**src/rtl/rr_sched_pkg.sv**
```systemverilog
// Shared constants, state encoding and index helpers for the round-robin
// grant scheduler and its priority picker.
package rr_sched_pkg;

   localparam int NREQ = 16;
   localparam int IDXW = 4;

   typedef enum logic {
      IDLE  = 1'b0,
      GRANT = 1'b1
   } state_t;

   // Index to one-hot conversion used for the registered grant vector.
   function automatic logic [NREQ-1:0] idx2onehot(input logic [IDXW-1:0] idx);
      return NREQ'(1) << idx;
   endfunction

   // Lowest set bit of a request vector; returns 0 when the vector is empty.
   function automatic logic [IDXW-1:0] lowest_idx(input logic [NREQ-1:0] vec);
      logic [IDXW-1:0] res;
      res = '0;
      for (int i = NREQ - 1; i >= 0; i--) begin
         if (vec[i]) res = IDXW'(i);
      end
      return res;
   endfunction

endpackage

```
**src/rtl/rr_prio_pick.sv**
```systemverilog
// Combinational rotating-priority pick: first set request at or above ptr,
// falling back to the lowest set request overall (the 15 -> 0 wrap).
module rr_prio_pick
   import rr_sched_pkg::*;
(
   input  logic [NREQ-1:0] req,
   input  logic [IDXW-1:0] ptr,
   output logic            found,
   output logic [IDXW-1:0] idx
);

   logic [NREQ-1:0] upper_mask;
   logic [NREQ-1:0] req_upper;
   logic [IDXW-1:0] idx_upper;
   logic [IDXW-1:0] idx_any;

   // Thermometer mask selecting requesters at or above the start pointer.
   generate
      for (genvar gi = 0; gi < NREQ; gi++) begin : g_mask
         assign upper_mask[gi] = (IDXW'(gi) >= ptr);
      end
   endgenerate

   assign req_upper = req & upper_mask;

   // Two priority-encode passes: the masked one wins if it finds anything.
   always_comb begin
      idx_upper = lowest_idx(req_upper);
      idx_any   = lowest_idx(req);
      found     = |req;
      idx       = (|req_upper) ? idx_upper : idx_any;
   end

endmodule

```
**src/rtl/rr_grant_scheduler.sv**
```systemverilog
// Round-robin scheduler sharing one downstream resource among 16 requesters.
// A grant is held until the owner releases, drops its request, or exhausts
// the hold budget; one idle cycle always separates consecutive grants.
module rr_grant_scheduler #(
   parameter int NREQ     = 16,
   parameter int IDXW     = 4,
   parameter int HOLD_MAX = 255,
   parameter int HOLD_W   = 8
) (
   input  logic            clk,
   input  logic            rst,
   input  logic [NREQ-1:0] req,
   input  logic            release_i,   // "release" is a reserved word
   output logic            gnt_valid,
   output logic [IDXW-1:0] gnt_idx,
   output logic [NREQ-1:0] gnt_onehot,
   output logic            timeout,
   output logic [IDXW-1:0] ptr
);
   import rr_sched_pkg::*;

   // Counter value seen in the last permitted grant cycle.
   localparam logic [HOLD_W-1:0] HOLD_LAST = HOLD_W'(HOLD_MAX - 1);

   state_t            state_q;
   logic              gnt_valid_q;
   logic [IDXW-1:0]   gnt_idx_q;
   logic [NREQ-1:0]   gnt_onehot_q;
   logic              timeout_q;
   logic [IDXW-1:0]   ptr_q;
   logic [HOLD_W-1:0] hold_q;
   logic [HOLD_W-1:0] hold_d;

   logic              pick_found;
   logic [IDXW-1:0]   pick_idx;
   logic              exit_user;
   logic              exit_budget;

   rr_prio_pick u_pick (
      .req   (req),
      .ptr   (ptr_q),
      .found (pick_found),
      .idx   (pick_idx)
   );

   // Owner-driven exits take precedence over the hold budget.
   assign exit_user   = release_i | ~req[gnt_idx_q];
   assign exit_budget = (HOLD_MAX != 0) && (hold_q == HOLD_LAST);
   assign hold_d      = HOLD_W'(hold_q + 1'b1);

   // Grant FSM with registered outputs, pointer and hold counter.
   always_ff @(posedge clk) begin
      if (rst) begin
         state_q      <= IDLE;
         gnt_valid_q  <= 1'b0;
         gnt_idx_q    <= '0;
         gnt_onehot_q <= '0;
         timeout_q    <= 1'b0;
         ptr_q        <= '0;
         hold_q       <= '0;
      end else begin
         timeout_q <= 1'b0;
         case (state_q)
            IDLE: begin
               if (pick_found) begin
                  state_q      <= GRANT;
                  gnt_valid_q  <= 1'b1;
                  gnt_idx_q    <= pick_idx;
                  gnt_onehot_q <= idx2onehot(pick_idx);
                  hold_q       <= '0;
               end
            end
            GRANT: begin
               if (exit_user || exit_budget) begin
                  state_q      <= IDLE;
                  gnt_valid_q  <= 1'b0;
                  gnt_idx_q    <= '0;
                  gnt_onehot_q <= '0;
                  ptr_q        <= IDXW'(gnt_idx_q + 1'b1);
                  timeout_q    <= exit_budget && !exit_user;
               end else begin
                  hold_q <= hold_d;
               end
            end
            default: begin
               state_q <= IDLE;
            end
         endcase
      end
   end

   assign gnt_valid  = gnt_valid_q;
   assign gnt_idx    = gnt_idx_q;
   assign gnt_onehot = gnt_onehot_q;
   assign timeout    = timeout_q;
   assign ptr        = ptr_q;

endmodule

```
**config.mk**
```make
export PLATFORM = ihp-sg13g2
export DESIGN_NAME = rr_grant_scheduler
export DESIGN_NICKNAME = d
export VERILOG_FILES = /design/src/rtl/rr_sched_pkg.sv /design/src/rtl/rr_prio_pick.sv /design/src/rtl/rr_grant_scheduler.sv
export SDC_FILE = /design/constraint.sdc
export NUM_CORES = 1
export LEC_CHECK = 0
export ABC_AREA = 1
export BUFFER_PORTS_ARGS = -buffer_cell sg13g2_buf_2
export CAP_MARGIN = 10
export CELL_PAD_IN_SITES_DETAIL_PLACEMENT = 1
export CELL_PAD_IN_SITES_GLOBAL_PLACEMENT = 2
export CORE_UTILIZATION = 31
export CTS_CLUSTER_SIZE = 6
export DETAILED_ROUTE_END_ITERATION = 16
export PLACE_DENSITY_LB_ADDON = 0.1
export SYNTH_ARGS = -nofsm -noshare
export SYNTH_HDL_FRONTEND = slang
export SYNTH_SLANG_ARGS = --single-unit
```
**constraint.sdc**
```tcl
create_clock -name clk -period 1.56 [get_ports clk]
set_clock_uncertainty 0.05 [all_clocks]
set_input_delay 0.312 -clock clk [delete_from_list [all_inputs] [get_ports clk]]
set_output_delay 0.312 -clock clk [all_outputs]
set_load 0.03 [all_outputs]
```
**Word-level counts from Yosys, hierarchy flattened**

Index checks and enable logic that the tools add are counted.

- Register bits after elaboration: 35
- Input port bits: 19
- Logic and storage cells: 94
- Output and inout port bits: 26

- Shift-type cells: 1
- Reduce and logical (&&, ||, !) cells: 9
- Bitwise logic cells: 5
- Add/subtract/negate cells: 2
- Order comparisons: 16
- Multiplexer cells: 50
- Equality and inequality tests: 4

Operators by type and width:

| kind | number |
|---|---|
| 4-bit two-way mux | 35 |
| 16-bit two-way mux | 2 |
| 16-bit one-hot mux with 2 select lines | 1 |
| 16-bit OR reduction | 2 |
| 4-bit >= comparator (first input constant) | 7 |
| 16-bit bitwise AND | 1 |
| 3-bit by 4-bit >= comparator with 1-bit output (first input constant) | 4 |
| 8-bit two-way mux | 2 |
| 8-bit one-hot mux with 2 select lines | 1 |
| 1-bit by 4-bit << shifter with 16-bit output (first input constant) | 1 |
| 8-bit by 1-bit adder with 8-bit output (second input constant) | 1 |
| 8-bit equality test (second input constant) | 1 |
| 1-bit by 4-bit >= comparator with 1-bit output (first input constant) | 2 |
| 2-bit by 4-bit >= comparator with 1-bit output (first input constant) | 2 |
| 4-bit one-hot mux with 2 select lines | 1 |
| 2-bit AND reduction | 3 |
| 4-bit by 5-bit less-than comparator with 1-bit output (second input constant) | 1 |
| 1-bit two-way mux | 5 |
| 4-bit by 1-bit adder with 4-bit output (second input constant) | 1 |
| 1-bit binary-select mux with 4-bit select | 1 |
| 2-bit != test (second input constant) | 2 |
| 1-bit one-hot mux with 2 select lines | 2 |
| 1-bit NOT | 3 |
| 3-bit OR reduction | 1 |
| 5 further kinds | 5 |

**Depth between registers and ports, before layout**

Gate-level depths: netlist of run 1.

- Depth after elaboration: 22
- Depth in mapped cells: 20
- Gate-level depth less buffers: 20

**Hierarchy**

A second synthesis of run 1 with hierarchy kept.

- Cells, all modules: 428
- Area total of the unflattened synthesis: 5022.3 sq um

Modules (own cells, without submodules):

| module | instances | area an instance (sq um) | cells an instance | sequential area each (sq um) |
|---|---|---|---|---|
| rr_grant_scheduler | 1 | 3977.2 | 302 | 1714.6 |
| rr_prio_pick | 1 | 1045.1 | 126 | 0.0 |

**Least setup slack after synthesis of run 1**

Ideal clock, no wire load.

- Path kind: register -> register
- Start: reg ptr_q[3], in the netlist ptr[3]
- End: reg gnt_onehot_q[10], in the netlist gnt_onehot[10]
- Data required time: 1.390 ns
- Buffers on the path: 0
- Stages on the path, launching flop included: 14
- Library setup time: 0.120 ns
- Clock period less this slack: 1.715 ns
- Setup slack: -0.155 ns
- Data arrival time: 1.545 ns
- Path through: dfrbpq_1 nor2_1 a21oi_2 nor2_1 inv_1 nand2_2 nor3_2 and2_1 nand2_2 o21ai_1 nand3_1 nor3_1 nor2b_1 nor2b_1

- Longest elaborated chain between the ends: 21
- Elaborated cells on any way between the ends: 36
- Classes of those cells: order compare (15); shift (1); mux (18); bitwise (1); reduce/logical (1)

Ends and longest elaborated chain:

| item | RTL line | source |
|---|---|---|
| start: declaration | rr_grant_scheduler.sv:30 | `logic [IDXW-1:0] ptr_q;` |
| start signal: assignment | rr_grant_scheduler.sv:79 | `ptr_q <= IDXW'(gnt_idx_q + 1'b1);` |
| 4-bit >= comparator | rr_prio_pick.sv:20 | `assign upper_mask[gi] = (IDXW'(gi) >= ptr);` |
| 16-bit bitwise AND (*) | rr_prio_pick.sv:24 | `assign req_upper = req & upper_mask;` |
| 4-bit two-way mux (15 in a row) | rr_sched_pkg.sv:23 | `if (vec[i]) res = IDXW'(i);` |
| 4-bit two-way mux (*) | rr_prio_pick.sv:31 | `idx = (\|req_upper) ? idx_upper : idx_any;` |
| 1-bit by 4-bit << shifter with 16-bit output (*) | rr_sched_pkg.sv:15 | `return NREQ'(1) << idx;` |
| 16-bit two-way mux (*) | rr_grant_scheduler.sv:65 | `if (pick_found) begin` |
| 16-bit one-hot mux with 2 select lines (*) | rr_grant_scheduler.sv:63 | `case (state_q)` |
| end signal: assignment | rr_grant_scheduler.sv:69 | `gnt_onehot_q <= idx2onehot(pick_idx);` |
| end: declaration | rr_grant_scheduler.sv:28 | `logic [NREQ-1:0] gnt_onehot_q;` |

Every way passes the cells marked *; elsewhere a longest branch is shown, timed or not. The select of a mux whose other input is x is not followed.
A chain may end at the register's enable or synchronous reset.

**Worst setup path in the final report of run 1**

- Start: reg ptr_q[1], in the netlist ptr[1]
- End: reg gnt_onehot_q[12], in the netlist gnt_onehot[12]

The elaborated chain is that of the path after synthesis.

==> flow_summary.ini, run 1 <==
[status]
status = finished, violations left
failed_checks = setup timing

[synth]
avgSynthCellArea_sq_um = 12.21
ys.warnings.count = 1
synthSimpleGateAreaFrac_pct = 40.48
yosysUniqueCellTypes = 25
synthMuxAreaShare_pct = 0
synth_comb_area_leader = simple AND/OR/NAND/NOR gates
synth_seq_area_share_pct = 40.35
syn_inst = 348
netlist_area_sq_um = 4249
synth_compound_area_share_pct = 11.83
ys_seq_elements = 35
yosys.area_share.xor_xnor_pct = 0.3416

[final_layout]
final_area_sq_um = 6363
layout-drive-gt1-share_pct = 27.88
n_antenna_cell = 0
area_growth_pct = 49.74
final_common_cell = buf_1
fillCellCount = 1032
final_cell_mix = 90 x buf_1, 66 x nand2_1, 63 x buf_2
layout.nets = 570

[worst_setup_path]
crit_fanout = 4
crit_slowest_cell = dfrbpq_2
crit_type = flip-flop to flip-flop
worstPathRequired_ns = 1.61
max_stage_delay_ns = 0.23
crit_path_start_kind = flip-flop
r2r_end = gnt_onehot[12]$_SDFFE_PP0P_
cp.arrival_ns = 1.72
path_cells = nand2_2, buf_2, a21oi_2, nor2_1, inv_1, nand2_2, buf_1, nor2_1, o21ai_1, nand2b_1, o21ai_1, buf_2, inv_2, nand3_1, buf_4, nor3_1, nor2b_1, nor2b_1
ff2ff_path_depth = 18
cp-end-kind = flip-flop
r2r-start = ptr[1]$_SDFFE_PP0P_
r2r_slack_ns = -0.11

[drt]
firstDrtPassIters = 4
vias_per_cell = 5.014
vias = 2788
routedWlPerCell_microns = 20.96
wl_microns = 11650
first_iter_violations = 131
ant_nets = 0
route.detailed.drc = 0

[floorplanning]
initial_core_util_pct = 32.13
fp.dieH_microns = 152.1
rows = 30
nWellTaps = 0
die-area_sq_um = 23130
coreArea_sq_um = 13230
die_width_microns = 152.1
ioPinCount = 45

[clock_network]
cts_tree = done
root_buffer = buf_4
clk_pin_slew_ns = 0.05
clkLatencyLatePin_ns = 0.22
cts_buffer_depth = 2
ctsHoldBuffers = 0
cts_sinks = 35
ctsHtreeMaxLevel = 3
cts_buffers = 9

[sta]
period_share_pct = 106.8
finalHoldViolCount = 0
period_needed_ns = 1.666
maxSlewHeadroom_pct = 91.22
slew_viol_final = 0
fmax_mhz = 600.1
fin_ws_ns = -0.1064
rsz0062_at_grt = yes
finalSetupViolations = 18
whs_ns = 0.2457
final.setup.tns_ns = -1.343
drv_fanout = 0
worst_pin_slew_ns = 0.2201

[worst_hold_path]
hold_path_depth = 1
holdPathEnd = hold_q[0]$_SDFFE_PP0P_
min_from = hold_q[0]$_SDFFE_PP0P_
hold_class = flip-flop to flip-flop

[grt]
gr-total-overflow = 0
grt_pass1_wl_microns = 18780
grt_pass1_vias = 2987
gr-usage-all-layers_pct = 7.018
grt_max_degree = 9
grt_antenna_before_repair = 0

[pwr]
powerDensity_nw_per_um2 = 383.4
leakage_nw = 396.8
peakVddDrop_mv = 4.409

[placement]
placed_area_sq_um = 5623
place_hpwl_microns = 9219
io_buffers = 44
dp_slack_ns = -0.1866
gp_congestion = 0.4579

[run]
drv_cap = 0
-- synthesized netlist by cell type --
cell type / n / area [sq um]
and2_1: 2 / 18.14
nor2b_1: 20 / 181.4
dfrbpq_1: 35 / 1715
nor2_1: 34 / 246.8
nand2_1: 82 / 595.1
nor4_1: 2 / 21.77
inv_2: 3 / 21.77
a21oi_1: 36 / 326.6
nand2b_1: 10 / 90.72
nor3_1: 17 / 154.2
a21oi_2: 1 / 14.52
xnor2_1: 1 / 14.52
buf_1: 5 / 36.29
nor3_2: 2 / 32.66
tiehi: 1 / 7.258
nand3_1: 20 / 181.4
o21ai_1: 15 / 136.1
nand4_1: 12 / 130.6
nand3b_1: 1 / 12.70
inv_1: 41 / 223.2
buf_2: 1 / 9.072
a22oi_1: 1 / 10.85
nor2_2: 1 / 10.89
a221oi_1: 1 / 14.52
nand2_2: 4 / 43.55
-- metrics by stage --
step	utilization [%]	total power [mW]	instances
after floorplan	-	1.585	382
after global placement	42.51	1.840	517
after detailed placement	42.51	1.849	517
after CTS	45.45	2.384	547
after global routing	48.11	2.588	556
final	48.11	2.440	556
-- worst max-delay path: cells and delay by family, from the launching register on --
family / cells / cell delay [ns]
AO/OA/AOI/OAI: 3 / 0.21
buffers and inverters: 6 / 0.49
AND/OR/NAND/NOR: 9 / 0.56
flip-flops: 1 / 0.23
-- timing repair --
action,in CTS,in global routing
gates resized for setup,25,56
endpoints found under the setup margin,24,31
endpoints found under the hold margin,0,0
setup buffers,14,15
pin swaps,12,27
-- routing by layer --
layer	vias to the layer above	part of all wire [%]	routed length (microns)	global-route usage, %
Metal1	1546	-	-	-
Metal2	1202	58	6770	18.72
Metal4	0	1.7	201	0
Metal5	-	0	0	0
Metal3	40	40	4680	10.38
-- worst max path at each step --
| stage | startpoint | end | slack [ns] | cells past startpoint |
|---|---|---|---|---|
| after floorplan | ptr[3]$_SDFFE_PP0P_ | gnt_onehot[10]$_SDFFE_PP0P_ | -0.04 | 11 |
| after CTS | ptr[1]$_SDFFE_PP0P_ | gnt_onehot[8]$_SDFFE_PP0P_ | -0.09 | 15 |
| after global routing | ptr[3]$_SDFFE_PP0P_ | gnt_onehot[4]$_SDFFE_PP0P_ | -0.26 | 17 |
| final | ptr[1]$_SDFFE_PP0P_ | gnt_onehot[12]$_SDFFE_PP0P_ | -0.11 | 18 |
| after global placement | req[12] | gnt_onehot[6]$_SDFFE_PP0P_ | -0.16 | 19 |
| after detailed placement | req[13] | gnt_onehot[11]$_SDFFE_PP0P_ | -0.19 | 14 |
-- registers in the layout, summed over array words and instances, names as in the netlist --
name / cells
ptr: 4
hold_q: 8
gnt_valid: 1
gnt_idx: 4
state_q: 1
gnt_onehot: 16
timeout: 1
-- where the power goes --
| group | total, mW | switching, mW | internal, mW |
|---|---|---|---|
| sequential | 1.30 | 0.0301 | 1.27 |
| combinational | 0.664 | 0.367 | 0.297 |
| clock | 0.471 | 0.236 | 0.236 |
-- cell type report --
class                      count  area (sq um)  area share, %
clock buffer                  11         145.2          2.281
clock inverter                 5         27.22         0.4277
inverter                      44         261.3          4.106
multi-input combinational    262          2459          38.64
sequential                    35          1727          27.15
tie                           35         254.0          3.992
timing repair buffer         164          1490          23.41
-- cells by family (layout without fill, tap and decap cells) --
logic type,Yosys count,count (layout)
and+or+nand+nor,207,207
other,1,35
buffers and inverters,50,224
xor gates and xnor gates,1,1
DFF,35,35
AOI/OAI and AO/OA,54,54
No activity file was read; power rests on OpenSTA's default activity.
==> run 2, diff against run 1 <==
- SETUP_SLACK_MARGIN: unset -> 0.3
- SYNTH_HIERARCHICAL: unset -> 1
==> run 2 against run 1 <==
Synthesized cell count rose by 23%. First-iteration DRC count fell by 15%. Register-to-register slack got worse by 0.099 ns. Flip-flop and latch count did not move. Core utilization fell by 0.60 points. Total power rose by 14%. Critical endpoint is now gnt_onehot[15]$_SDFFE_PP0P_. Non-clock buffer count rose by 23. The run still ends with setup timing unresolved. Largest cell class unchanged. Worst setup slack got worse by 0.099 ns.
==> flow_summary.ini, run 2 <==
[sta]
fin_ws_ns = -0.2055
finalSetupViolations = 18
drv_fanout = 0
fmax_mhz = 566.4
period_needed_ns = 1.766
rsz0062_at_grt = yes
slew_viol_final = 0
worst_pin_slew_ns = 0.1897
maxSlewHeadroom_pct = 92.43
final.setup.tns_ns = -2.916
period_share_pct = 113.2
finalHoldViolCount = 0

[pwr]
p_int_mw = 2.020
swShare_pct = 27.31
peakVddDrop_mv = 7.758
seqPwrFrac_pct = 48.7
powerDensity_nw_per_um2 = 370.2
report.power.total_mw = 2.780
leakage_nw = 489.5
p_comb_share_pct = 34.2
clkPwrFrac_pct = 17.1
p_switching_mw = 0.7592

[synth]
ys_seq_elements = 35
synth_ff_type = dfrbpq_1
netlist_area_sq_um = 5022
synth_seq_area_share_pct = 34.14
yosys.area.top_type = dfrbpq_1
synth_top_area_share_pct = 34.14
synthTopCellsByArea = dfrbpq_1 34%, nand2_1 14%, nand3_1 9.2%
avgSynthCellArea_sq_um = 11.73
ys.warnings.count = 4
syn_inst = 428
synthTopCellsByCount = 96 x nand2_1, 60 x inv_1, 51 x nand3_1, 35 x dfrbpq_1, 27 x nor2_1
yosysUniqueCellTypes = 29
yosysMostFrequentCell = nand2_1

[floorplanning]
rows = 33
fp.dieH_microns = 162.3
ioPinCount = 45
initial_core_util_pct = 31.77
die-area_sq_um = 26330
die_width_microns = 162.3
coreArea_sq_um = 15810
nWellTaps = 0

[worst_setup_path]
r2r_slack_ns = -0.21
worst-path-buf-inv = 3
worstPathRequired_ns = 1.62
ff2ff_path_depth = 15
crit_slowest_cell = dfrbpq_2
cpMostUsedCell = nand2_2
crit_type = flip-flop to flip-flop
critPathTopFamily = simple AND/OR/NAND/NOR gates
max_stage_delay_ns = 0.24
cp-end-kind = flip-flop
crit_path_start_kind = flip-flop
cp.arrival_ns = 1.83
path_cells = nand2_2, buf_4, a21oi_2, nand2b_2, nand2_2, nor3_2, nand2_2, nor2_2, nand4_1, o21ai_1, buf_8, buf_2, nand4_1, nand2_2, nor2b_2
r2r_end = gnt_onehot[15]$_SDFFE_PP0P_
startpoint = ptr[1]$_SDFFE_PP0P_
crit_fanout = 8
r2r-start = ptr[1]$_SDFFE_PP0P_

[drt]
wl_microns = 13040
wl_metal3_microns = 5541
routedWlPerCell_microns = 20.09
vias = 3161
vias_per_cell = 4.871
wl_metal2_microns = 7374
route.detailed.drc = 0
ant_nets = 0
first_iter_violations = 111
firstDrtPassIters = 4
wl_metal4_microns = 125

[run]
drv_cap = 0

[grt]
gr-total-overflow = 0
grt_pass1_wl_microns = 20950
grt_antenna_before_repair = 0
grt_pass1_vias = 3445
grt_max_degree = 9
gr-usage-all-layers_pct = 6.789

[final_layout]
final_common_cell = buf_1
largest_reg_flops = 16
final_cell_mix = 99 x buf_1, 66 x nand2_1, 60 x buf_2
n_antenna_cell = 0
layout.nets = 663
area_growth_pct = 49.53
layout-drive-gt1-share_pct = 33.44

[status]
failed_checks = setup timing
status = finished, violations left

[clock_network]
clkLatencyLatePin_ns = 0.22
root_buffer = buf_4
clk_pin_slew_ns = 0.05
cts_sinks = 35
ctsHoldBuffers = 0
ctsHtreeMaxLevel = 3
cts_tree = done
cts_buffers = 9
cts_buffer_depth = 2

[worst_hold_path]
hold_path_depth = 2
min_from = rst
holdPathEnd = ptr[1]$_SDFFE_PP0P_
hold_class = primary input to flip-flop

[placement]
io_buffers = 44
dp_slack_ns = -0.2589
gp_congestion = 0.4771
place_hpwl_microns = 10270
run 2: cell types whose count changed in the layout (fill, tap and decap cells not counted), moves of 6 or more:
cell     before  now
nand3_1      20   51
nand2_2      20   46
inv_1        39   59
nor2b_2       2   18
a21oi_1      28   13
buf_8        10   25
nor2_1       27   15
nor2_2        8   19
buf_1        90   99
nand4_1      12   19
inv_4         1    7
nor3_1        8    2
nor3_2       11    5
run 2: how the worst max path moves through the flow:
stage,to,slack (ns),cells past startpoint
after floorplan,gnt_onehot[2]$_SDFFE_PP0P_,0.03,13
after global placement,gnt_onehot[1]$_SDFFE_PP0P_,-0.26,14
after detailed placement,gnt_onehot[1]$_SDFFE_PP0P_,-0.26,14
after CTS,gnt_onehot[10]$_SDFFE_PP0P_,-0.21,15
after global routing,gnt_onehot[15]$_SDFFE_PP0P_,-0.37,15
final,gnt_onehot[15]$_SDFFE_PP0P_,-0.21,15
run 2: logic make-up (layout without fill, tap and decap cells):
| kind of cell | after synthesis | count (layout) | synth area share [%] |
|---|---|---|---|
| simple gates | 276 | 276 | 48.27 |
| buf+inv | 82 | 269 | 10.69 |
| flops | 35 | 35 | 34.14 |
| compound gates | 31 | 31 | 5.889 |
| xor+xnor | 3 | 3 | 0.8671 |
| other cells | 1 | 35 | 0.1445 |
run 2: per-stage QoR:
stage                     utilization (%)  cells  hold WS [ns]  instance area (sq um)
final                               47.51    649        0.2121                   7510
after detailed placement            41.32    594        0.2416                   6532
after global routing                47.51    649        0.1938                   7510
after floorplan                         -    462        0.2116                   5392
after CTS                           44.59    630        0.1960                   7049
after global placement              41.32    594        0.2364                   6532
run 2: per-layer routing:
| layer | vias to the layer above | share of wire [%] | GRT usage [%] |
|---|---|---|---|
| Metal4 | 0 | 0.96 | 0 |
| Metal2 | 1354 | 57 | 16.84 |
| Metal5 | - | 0 | 0 |
| Metal3 | 18 | 42 | 10.97 |
| Metal1 | 1789 | - | - |
run 2: power groups by stage:
stage / logic, mW / clock network (mW) / registers, mW
after floorplan: 0.424 / 0 / 1.40
after global placement: 0.738 / 0 / 1.37
after detailed placement: 0.751 / 0 / 1.37
after CTS: 0.832 / 0.497 / 1.35
after global routing: 1.04 / 0.539 / 1.36
final: 0.950 / 0.476 / 1.35
run 2: layout make-up:
type	instances	area, sq um
fill	1248	8297
multi-input combinational	310	3028
timing repair buffer	187	1911
sequential	35	1727
inverter	66	417.3
tie	35	254.0
clock buffer	11	145.2
clock inverter	5	27.22
run 2: repair_timing:
item                                    4_1_cts  5_1_grt
endpoints found under the setup margin       34       36
pin swaps                                    28       32
gates cloned                                  0        0
setup buffers                                20       19
resized for setup                            41       59
==> run 3, diff against run 2 <==
- BUFFER_PORTS_ARGS: -buffer_cell sg13g2_buf_2 -> unset
- CORE_UTILIZATION: 31 -> 34
- DONT_BUFFER_PORTS: unset -> 1
==> run 3 against run 2 <==
The flow still finishes with violations (setup timing). Global-route usage is 0.95 points higher. Critical path depth is 4 higher. Sequential share of layout area is 2.8 points higher. Total power is 4.9% lower. Hold slack worse by 0.13 ns. Clock-buffer cell count stayed put. Register-to-register slack better by 0.03 ns. Fmax is 1.5% higher. Core utilization is 0.40 points lower.
==> flow_summary.ini, run 3 (synthesis results as in run 2) <==
[status]
status = finished, violations left
failed_checks = setup timing

[final_layout]
final_cell_mix = 87 x buf_1, 70 x nand2_1, 58 x inv_1
n_antenna_cell = 0
fillCellCount = 1110
final_common_cell = buf_1
area_growth_pct = 32.95
regArea_sq_um = 1725
final_util_pct = 47.11
layout.nets = 593
multi_input_area_sq_um = 3010
largest_reg_flops = 16
layout-drive-gt1-share_pct = 25.91

[grt]
gr-total-overflow = 0
grt_antenna_before_repair = 0
metal4_usage_pct = 0
grt_pass1_wl_microns = 21490
grt_pass1_vias = 3314
grt_max_degree = 13
gr-usage-all-layers_pct = 7.744
grtUsagemetal2_pct = 18.73
use_metal3_pct = 12.86
busiest_layer = Metal2

[pwr]
p_comb_share_pct = 29.3
peakVddDrop_mv = 5.901
clkPwrFrac_pct = 18.0
p_int_mw = 1.901
p_switching_mw = 0.7425
seqPwrFrac_pct = 52.7
leakage_nw = 435.8
swShare_pct = 28.08
powerDensity_nw_per_um2 = 396.0

[clock_network]
cts_buffer_depth = 2
cts_buffers = 9
clk_pin_slew_ns = 0.04
ctsHtreeMaxLevel = 3
ctsHoldBuffers = 0
cts_tree = done
root_buffer = buf_4
clkLatencyLatePin_ns = 0.23
cts_sinks = 35

[worst_setup_path]
worstPathRequired_ns = 1.62
cp.arrival_ns = 1.80
crit_type = flip-flop to flip-flop
r2r_slack_ns = -0.18
crit_fanout = 8
cp-end-kind = flip-flop
crit_path_start_kind = flip-flop

[drt]
vias = 3012
first_iter_violations = 125
wl_microns = 13300
routedWlPerCell_microns = 22.97
ant_nets = 0
route.detailed.drc = 0
firstDrtPassIters = 4
vias_per_cell = 5.202

[floorplanning]
die-area_sq_um = 24500
fp.dieH_microns = 156.5
rows = 31
nWellTaps = 0
die_width_microns = 156.5
ioPinCount = 45
initial_core_util_pct = 35.43
coreArea_sq_um = 14170

[placement]
dp_slack_ns = -0.2056
gp_congestion = 0.4772
io_buffers = 0
place_hpwl_microns = 10400

[sta]
rsz0062_at_grt = yes
fmax_mhz = 574.8
whs_ns = 0.08246
finalHoldViolCount = 0
finalSetupViolations = 18
maxSlewHeadroom_pct = 91.60
drv_fanout = 0
fin_ws_ns = -0.1797
period_share_pct = 111.5
worst_pin_slew_ns = 0.2107
slew_viol_final = 0
period_needed_ns = 1.740

[run]
drv_cap = 0

[worst_hold_path]
hold_class = primary input to flip-flop
run 3: cell count changes in the layout (fill, tap and decap cells not counted), sizes merged:
cell	previous run	this run
buf	198	128
run 3: routing by layer:
layer,wire length (microns),part of all wire [%],up-vias
Metal5,0,0,-
Metal4,116,0.87,0
Metal3,6079,46,31
Metal2,7106,53,1336
Metal1,-,-,1645
run 3: stage by stage:
stage	TNS (ns)	instances	total power, mW	area (sq um)
3_5_place_dp	-2.756	532	2.028	5897
5_1_grt	-5.502	579	2.787	6677
4_1_cts	-2.092	570	2.605	6496
2_1_floorplan	0	462	1.827	5392
3_3_place_gp	-2.336	532	2.016	5897
6_report	-2.358	579	2.644	6677
run 3: worst max-delay path, cell delays in order, from the launching register on:
cell	delay, ns
dfrbpq_2	0.23
buf_8	0.10
nor2_2	0.08
a21oi_2	0.04
buf_1	0.08
nor3_2	0.14
nor2b_1	0.07
buf_1	0.07
buf_1	0.06
buf_1	0.07
nand2_2	0.04
nand2_2	0.04
nand2_2	0.03
nand2_2	0.04
nand2_2	0.05
buf_8	0.09
buf_1	0.07
nand4_1	0.12
nand2_2	0.05
nor2b_2	0.09
run 3: what timing repair did:
item / CTS / global route
cloned: 0 / 0
setup buffers: 22 / 9
gates resized for setup: 51 / 26
setup endpoints to repair: 34 / 35
pin swaps: 21 / 34
run 3: path summary, 6_finish.rpt:
check,from,endpoint,cells after the start
setup / recovery,ptr[3]$_SDFFE_PP0P_,gnt_onehot[1]$_SDFFE_PP0P_,19
hold / removal,rst,gnt_idx[0]$_SDFFE_PP0P_,1
setup reg to reg,ptr[3]$_SDFFE_PP0P_,gnt_onehot[1]$_SDFFE_PP0P_,19
hold reg to reg,hold_q[7]$_SDFFE_PP0P_,hold_q[7]$_SDFFE_PP0P_,2
run 3: final cells by class:
class,instances,share of cell area [%]
clock inverters,5,0.4076
clock buffers,11,2.174
inverters,66,6.386
tie cells,35,3.804
multi-input cells,310,45.08
flip-flops and latches,35,25.84
repair buffers,117,16.30
run 3: power groups by stage:
stage | Combinational, mW | Sequential [mW] | Clock (mW)
6_report | 0.774 | 1.39 | 0.476
2_1_floorplan | 0.424 | 1.40 | 0
3_5_place_dp | 0.617 | 1.41 | 0
4_1_cts | 0.721 | 1.40 | 0.488
5_1_grt | 0.855 | 1.40 | 0.529
3_3_place_gp | 0.606 | 1.41 | 0
